## config.mk

```make
export PLATFORM = asap7
export DESIGN_NAME = spi_sram_slave_ctrl
export DESIGN_NICKNAME = d
export VERILOG_FILES = /design/src/rtl/spi_sram_slave_ctrl.sv
export SDC_FILE = /design/constraint.sdc
export NUM_CORES = 2
export LEC_CHECK = 0
export ABC_CLOCK_PERIOD_IN_PS = 2040
export BUFFER_PORTS_ARGS = -buffer_cell BUFx2_ASAP7_75t_R
export CAP_MARGIN = 20
export CELL_PAD_IN_SITES_DETAIL_PLACEMENT = 1
export CELL_PAD_IN_SITES_GLOBAL_PLACEMENT = 1
export CORE_MARGIN = 1.5
export CORE_UTILIZATION = 44
export CORNER = WC
export CTS_CLUSTER_SIZE = 16
export DETAILED_ROUTE_END_ITERATION = 12
export MAX_ROUTING_LAYER = M5
export PLACE_DENSITY_LB_ADDON = 0.1
export SLEW_MARGIN = 20
export SYNTH_ARGS = -nofsm -noshare
export SYNTH_HDL_FRONTEND = slang
export SYNTH_SLANG_ARGS = --single-unit
export TNS_END_PERCENT = 20
```

## constraint.sdc

```tcl
# times in ps, capacitances in fF
create_clock -name sck -period 2040 [get_ports sck]
set_input_delay 204 -clock sck [delete_from_list [all_inputs] [get_ports sck]]
set_output_delay 204 -clock sck [all_outputs]
set_load 0.5 [all_outputs]
```

## src/rtl/spi_sram_slave_ctrl.sv

```systemverilog
// SPI slave front-end with an embedded SRAM. It takes a command, then an address,
// then data words, and supports byte, page-burst and sequential-burst addressing plus a mode/status register.
module spi_sram_slave_ctrl #(
  parameter int DW    = 8,
  parameter int AW    = 8,
  parameter int DEPTH = 256,
  parameter int PAGE  = 32
) (
  input  logic       sck,
  input  logic       rst,
  input  logic       ss,
  input  logic       sdi,
  output logic       sdo,
  output logic       sdo_en,
  output logic [1:0] mode,
  output logic       err
);

  localparam int MAXW = (AW > DW) ? ((AW > 8) ? AW : 8) : ((DW > 8) ? DW : 8);
  localparam int SW   = MAXW - 1;
  localparam int TW   = (DW > 8) ? DW : 8;
  localparam int CW   = $clog2(MAXW);
  localparam logic [AW-1:0] PMASK = AW'(PAGE - 1);
  localparam logic [1:0] M_BYTE = 2'b00;
  localparam logic [1:0] M_PAGE = 2'b01;
  localparam logic [1:0] M_SEQ  = 2'b10;

  typedef enum logic [2:0] {
    S_IDLE, S_CMD, S_ADDR, S_WDATA, S_RDATA, S_RDSR, S_WRSR, S_HOLD
  } state_t;

  state_t          r_state, w_state_nxt;
  logic [CW-1:0]   r_cnt, w_cnt_nxt;
  logic [SW-1:0]   r_shift;
  logic [TW-1:0]   r_tx;
  logic            r_sdo_en;
  logic [AW-1:0]   r_addr;
  logic            r_rd, w_rd_nxt;
  logic [1:0]      r_mode;
  logic            r_err;
  logic [DW-1:0]   r_mem [DEPTH];

  logic [7:0]      w_cmd_byte;
  logic [7:0]      w_status;
  logic [AW-1:0]   w_addr_in;
  logic [AW-1:0]   w_addr_next;
  logic [AW-1:0]   w_rd_addr;
  logic [DW-1:0]   w_rd_word;
  logic [DW-1:0]   w_wr_word;
  logic            w_last8, w_last_addr, w_last_word;
  logic            w_tx_clr, w_tx_ld_mem, w_tx_ld_sr, w_tx_shift;
  logic            w_mem_we, w_addr_ld, w_addr_adv;
  logic            w_err_set, w_err_clr, w_mode_ld;

  function automatic logic [AW-1:0] f_mod(input logic [AW-1:0] a);
    if (DEPTH == (1 << AW)) return a;
    else                    return AW'(32'(a) % DEPTH);
  endfunction

  // The bit just sampled completes the field, so every decode uses {shift, sdi}.
  assign w_cmd_byte  = {r_shift[6:0], sdi};
  assign w_addr_in   = f_mod({r_shift[AW-2:0], sdi});
  assign w_wr_word   = {r_shift[DW-2:0], sdi};
  assign w_status    = {r_mode, 5'b0, r_err};
  assign w_last8     = (r_cnt == CW'(7));
  assign w_last_addr = (r_cnt == CW'(AW - 1));
  assign w_last_word = (r_cnt == CW'(DW - 1));
  assign w_rd_word   = r_mem[w_rd_addr];

  always_comb begin
    w_addr_next = r_addr;
    case (r_mode)
      M_SEQ:   w_addr_next = (r_addr == AW'(DEPTH - 1)) ? '0 : r_addr + 1'b1;
      M_PAGE:  w_addr_next = (r_addr & ~PMASK) | ((r_addr + 1'b1) & PMASK);
      default: w_addr_next = r_addr;
    endcase
  end

  always_comb begin
    w_state_nxt = r_state;
    w_cnt_nxt   = r_cnt;
    w_rd_nxt    = r_rd;
    w_rd_addr   = w_addr_next;
    w_tx_clr    = 1'b0;
    w_tx_ld_mem = 1'b0;
    w_tx_ld_sr  = 1'b0;
    w_tx_shift  = 1'b0;
    w_mem_we    = 1'b0;
    w_addr_ld   = 1'b0;
    w_addr_adv  = 1'b0;
    w_err_set   = 1'b0;
    w_err_clr   = 1'b0;
    w_mode_ld   = 1'b0;
    if (ss) begin
      w_state_nxt = S_IDLE;
      w_cnt_nxt   = '0;
      w_tx_clr    = 1'b1;
    end else begin
      unique case (r_state)
        S_IDLE: begin
          w_state_nxt = S_CMD;
          w_cnt_nxt   = CW'(1);
        end
        S_CMD: begin
          if (w_last8) begin
            w_cnt_nxt = '0;
            w_err_clr = 1'b1;
            case (w_cmd_byte)
              8'h03: begin w_state_nxt = S_ADDR; w_rd_nxt = 1'b1; end
              8'h02: begin w_state_nxt = S_ADDR; w_rd_nxt = 1'b0; end
              // Status is captured before the decode-time err clear takes effect.
              8'h05: begin w_state_nxt = S_RDSR; w_tx_ld_sr = 1'b1; end
              8'h01: w_state_nxt = S_WRSR;
              default: begin
                w_state_nxt = S_HOLD;
                w_err_clr   = 1'b0;
                w_err_set   = 1'b1;
              end
            endcase
          end else begin
            w_cnt_nxt = r_cnt + 1'b1;
          end
        end
        S_ADDR: begin
          if (w_last_addr) begin
            w_cnt_nxt = '0;
            w_addr_ld = 1'b1;
            if (r_rd) begin
              w_rd_addr   = w_addr_in;
              w_tx_ld_mem = 1'b1;
              w_state_nxt = S_RDATA;
            end else begin
              w_state_nxt = S_WDATA;
            end
          end else begin
            w_cnt_nxt = r_cnt + 1'b1;
          end
        end
        S_RDATA: begin
          if (w_last_word) begin
            w_cnt_nxt = '0;
            if (r_mode == M_BYTE) begin
              w_state_nxt = S_HOLD;
              w_tx_clr    = 1'b1;
            end else begin
              w_addr_adv  = 1'b1;
              w_tx_ld_mem = 1'b1;
            end
          end else begin
            w_cnt_nxt  = r_cnt + 1'b1;
            w_tx_shift = 1'b1;
          end
        end
        S_WDATA: begin
          if (w_last_word) begin
            w_cnt_nxt = '0;
            w_mem_we  = 1'b1;
            if (r_mode == M_BYTE) w_state_nxt = S_HOLD;
            else                  w_addr_adv  = 1'b1;
          end else begin
            w_cnt_nxt = r_cnt + 1'b1;
          end
        end
        S_RDSR: begin
          if (w_last8) begin
            w_cnt_nxt   = '0;
            w_state_nxt = S_HOLD;
            w_tx_clr    = 1'b1;
          end else begin
            w_cnt_nxt  = r_cnt + 1'b1;
            w_tx_shift = 1'b1;
          end
        end
        S_WRSR: begin
          if (w_last8) begin
            w_cnt_nxt   = '0;
            w_state_nxt = S_HOLD;
            if (w_cmd_byte[7:6] == 2'b11) w_err_set = 1'b1;
            else                          w_mode_ld = 1'b1;
          end else begin
            w_cnt_nxt = r_cnt + 1'b1;
          end
        end
        S_HOLD:  w_state_nxt = S_HOLD;
        default: w_state_nxt = S_IDLE;
      endcase
    end
  end

  always_ff @(posedge sck or negedge rst) begin
    if (!rst) begin
      r_state  <= S_IDLE;
      r_cnt    <= '0;
      r_shift  <= '0;
      r_tx     <= '0;
      r_sdo_en <= 1'b0;
      r_addr   <= '0;
      r_rd     <= 1'b0;
      r_mode   <= M_BYTE;
      r_err    <= 1'b0;
    end else begin
      r_state <= w_state_nxt;
      r_cnt   <= w_cnt_nxt;
      r_rd    <= w_rd_nxt;
      r_shift <= ss ? '0 : {r_shift[SW-2:0], sdi};
      // The tx shifter is left-aligned so sdo is always its MSB flop.
      if (w_tx_clr) begin
        r_tx     <= '0;
        r_sdo_en <= 1'b0;
      end else if (w_tx_ld_mem) begin
        r_tx     <= TW'(w_rd_word) << (TW - DW);
        r_sdo_en <= 1'b1;
      end else if (w_tx_ld_sr) begin
        r_tx     <= TW'(w_status) << (TW - 8);
        r_sdo_en <= 1'b1;
      end else if (w_tx_shift) begin
        r_tx <= r_tx << 1;
      end
      if (w_addr_ld)       r_addr <= w_addr_in;
      else if (w_addr_adv) r_addr <= w_addr_next;
      if (w_mode_ld) r_mode <= w_cmd_byte[7:6];
      if (w_err_set)      r_err <= 1'b1;
      else if (w_err_clr) r_err <= 1'b0;
    end
  end

  // Storage has no reset; contents survive rst.
  always_ff @(posedge sck) begin
    if (w_mem_we) r_mem[r_addr] <= w_wr_word;
  end

  assign sdo    = r_tx[TW-1];
  assign sdo_en = r_sdo_en;
  assign mode   = r_mode;
  assign err    = r_err;

endmodule
```

==> run metrics <==
outcome complete, no violations; CP max-delay cell DFFASRHQNx1; CTS clk-pin slew, worst paths 19 ps; post-placement cell area 0.001408 mm²; H-tree Lvls 4; CP max FO 48; vias per cell 9.204; Pins Over Slew Limit 0; synth warn 1; CP most frequent cell BUFx5; Layout Nets 10557; Internal Power 1.576 mW; DRT M2 WL 17.43 mm; r2r setup slk 667 ps; CTS Hold Bufs 0; Critical Path Start Type register; crit path capture r_tx[1]$_DFFE_PN0P_; CP Data Required Time 2189 ps; Power Total 2.015 mW; DRT iter0 DRCs 2042; reg2reg path depth 16; minimum clock period 1373 ps; Max Cap Viol 0; CTS Buf Count 152; Worst Path Arrival 1522 ps; R2R Path Start r_cnt[0]$_DFFE_PN0P_; M4 WL post-DR 3.700 mm; leakage 22450 nW; aggregate global routing overflow 0; mean post-synth cell area 0.1310 µm²; Setup CP Type register to register; routed wl M3 20.94 mm; Core Util, Final 46.43%; WP depth 16; clock share of power 47.1%; drt pass-1 iters 4; PwrDens 1342 mW/mm²; pin count of the biggest net entering global routing 89; Mapped Area 0.001434 mm²; crit share post-route 67.29%; RSZ-0062 raised after global routing no; antenna diode count 0; logic gate share of total power 5.2%; HP Class input port to async pin; pre-CTS WS 513.0 ps; routed length per placed instance 3.827 µm; drt drc 0; worst vdd ir 0.7149 mV; Netlist cell types 44; slowest cell delay on critical path 121 ps; area grow syn2layout 4.688%; clock buffer depth 4; Sink Count 2082; clk_skew 14.17 ps; num rows 210; # Post-CTS Setup Buffers 0; total routed wirelength 42.89 mm; share of cells above drive strength 1 30.81%; Initial Util 44.35%; first-pass GRT wire length 60.38 mm; Critical path origin r_cnt[0]$_DFFE_PN0P_; post-route ant nets 0; Root Buffer BUFx16f; post-cts sizing count 0; Post-Synthesis Cells 10946; Finish-stage setup viols 0; register bit count reported by yosys 2082; CTS tree built; Die X 60.09 µm; GRT Total Usage 17.72%; Fin. Hold Viols 0; Sw Share 20.68%; worst-skew pair later-pin latency 165 ps; DP HPWL 26.31 mm; GP Congestion 0.6450; CP top delay family simple AND/OR/NAND/NOR gates; post-synthesis sequential area ratio 42.55%; cell-by-cell trace of the critical path OR4x1, OR5x1, BUFx3, OR2x2, BUFx5, BUFx16f, NAND2x2, BUFx5, BUFx5, AO21x1, OAI22x1, OR4x1, AO33x2, OR2x2, OA31x2, OA33x2; Chip Height 60.09 µm; Max Fclk 728.5 MHz; reg2reg end r_tx[1]$_DFFE_PN0P_; power share of the sequential group 47.7%; Design Area, Final 0.001501 mm²; setup TNS 0 ps; Buffers on Ports 8; Max transition margin 13.39%; die area 0.003610 mm²; Vias 103143; Worst Setup End Kind register; Bufs and invs on worst path 5; Core Box Area 0.003233 mm²; vias in the first global route 91085; switching power 0.4168 mW; PnR worst setup slack 667.3 ps; I/O Pins 9; Worst Tran Pin Value 277.1 ps
per-stage QoR:
step	instances	hold slack, ps
after CTS	11021	30.43
after global placement	10746	95.65
after global routing	11206	43.47
final	11206	55.73
after detailed placement	10846	96.04
after floorplan	10979	81.26
power groups by stage:
stage	clock network (mW)	registers [mW]	logic [mW]
5_1_grt	0.982	0.961	0.108
6_report	0.949	0.962	0.105
3_3_place_gp	0	0.990	0.100
2_1_floorplan	0	0.988	0.0905
4_1_cts	0.952	0.962	0.102
3_5_place_dp	0	0.990	0.101
cell families after synthesis:
family	share of synthesized area, %
buffers and inverters	6.312
DFF	42.55
xor gates and xnor gates	0.1007
AOI/OAI and AO/OA	27.40
and+or+nand+nor	23.63
other	0.003050
worst register-to-register path, stage delays in order (launching register included):
cell and delay, ps:
DFFASRHQNx1 121, OR4x1 96, OR5x1 87, BUFx3 87, OR2x2 106, BUFx5 66
BUFx16f 39, NAND2x2 101, BUFx5 106, BUFx5 164, AO21x1 70, OAI22x1 27
OR4x1 70, AO33x2 73, OR2x2 48, OA31x2 40, OA33x2 55
how the worst min path moves through the flow:
stage / startpoint / end / slack (ps) / cells after the start
after CTS: rst / r_cnt[1]$_DFFE_PN0P_ / 30 / 1
after detailed placement: r_mem[1][2]$_DFFE_PP_ / r_mem[1][2]$_DFFE_PP_ / 96 / 2
after global routing: rst / r_cnt[1]$_DFFE_PN0P_ / 43 / 1
after floorplan: sdo_en$_DFFE_PN0P_ / sdo_en$_DFFE_PN0P_ / 81 / 1
final: rst / r_cnt[1]$_DFFE_PN0P_ / 56 / 1
after global placement: r_mem[200][5]$_DFFE_PP_ / r_mem[200][5]$_DFFE_PP_ / 96 / 2
layout make-up:
type / count / area (µm²)
clock buffer: 171 / 68.28
clock inverter: 4 / 0.7436
fill: 19412 / 1732
inverter: 264 / 11.87
multi-input combinational: 7525 / 733.4
sequential: 2082 / 610.1
tap: 632 / 18.43
tie: 34 / 1.487
timing repair buffer: 494 / 56.91
metal layers:
| layer | track usage, % | share of wire (%) |
|---|---|---|
| M7 | - | 0 |
| M6 | - | 0 |
| M5 | 1.848 | 1.9 |
| M4 | 2.890 | 8.6 |
| M3 | 28.44 | 49 |
| M2 | 32.82 | 41 |
cells in the final DEF, fill, tap and decap left out, types with 75 or more instances in the layout:
| cell type | instances |
|---|---|
| AND3x1 | 819 |
| AO21x1 | 792 |
| AO33x2 | 75 |
| BUFx2 | 97 |
| BUFx24 | 141 |
| BUFx3 | 86 |
| BUFx4f | 163 |
| BUFx6f | 90 |
| DFFHQNx1 | 2048 |
| INVx1 | 256 |
| NAND2x1 | 2532 |
| OA211x2 | 211 |
| OA21x2 | 2072 |
| OAI22x1 | 134 |
| OR3x1 | 194 |
| OR4x1 | 79 |
flip-flops by register name (all words and copies together), names as in the netlist:
| signal | flops |
|---|---|
| r_tx | 8 |
| mode | 2 |
| sdo_en | 1 |
| r_rd | 1 |
| err | 1 |
| r_cnt | 3 |
| r_mem | 2048 |
| r_state | 3 |
| r_addr | 8 |
| r_shift | 7 |
Yosys cell counts (all sizes together):
| cell type | count | share of area (%) |
|---|---|---|
| AND2 | 46 | 0.28 |
| AND3 | 819 | 5.0 |
| AND4 | 53 | 0.38 |
| AND5 | 2 | 0.016 |
| AO21 | 792 | 4.8 |
| AO22 | 39 | 0.36 |
| AO221 | 25 | 0.25 |
| AO222 | 1 | 0.012 |
| AO31 | 14 | 0.23 |
| AO32 | 41 | 0.33 |
| AO33 | 75 | 0.76 |
| AOI21 | 47 | 0.38 |
| AOI211 | 40 | 0.49 |
| AOI22 | 11 | 0.11 |
| AOI221 | 2 | 0.028 |
| BUF | 1074 | 5.5 |
| DFFASRHQN | 34 | 0.90 |
| DFFHQN | 2048 | 42 |
| INV | 264 | 0.81 |
| NAND2 | 2534 | 15 |
| NAND3 | 9 | 0.11 |
| NOR2 | 43 | 0.26 |
| NOR3 | 7 | 0.078 |
| OA21 | 2072 | 15 |
| OA211 | 211 | 1.7 |
| OA22 | 57 | 0.58 |
| OA221 | 2 | 0.033 |
| OA222 | 2 | 0.024 |
| OA31 | 4 | 0.061 |
| OA33 | 60 | 0.61 |
| OAI21 | 59 | 0.48 |
| OAI22 | 134 | 1.4 |
| OR2 | 20 | 0.12 |
| OR3 | 194 | 1.2 |
| OR4 | 79 | 0.56 |
| OR5 | 22 | 0.18 |
| TIEHI | 1 | 0.0031 |
| XNOR2 | 8 | 0.089 |
| XOR2 | 1 | 0.011 |
Note: power is estimated with default switching activity, not from simulation.
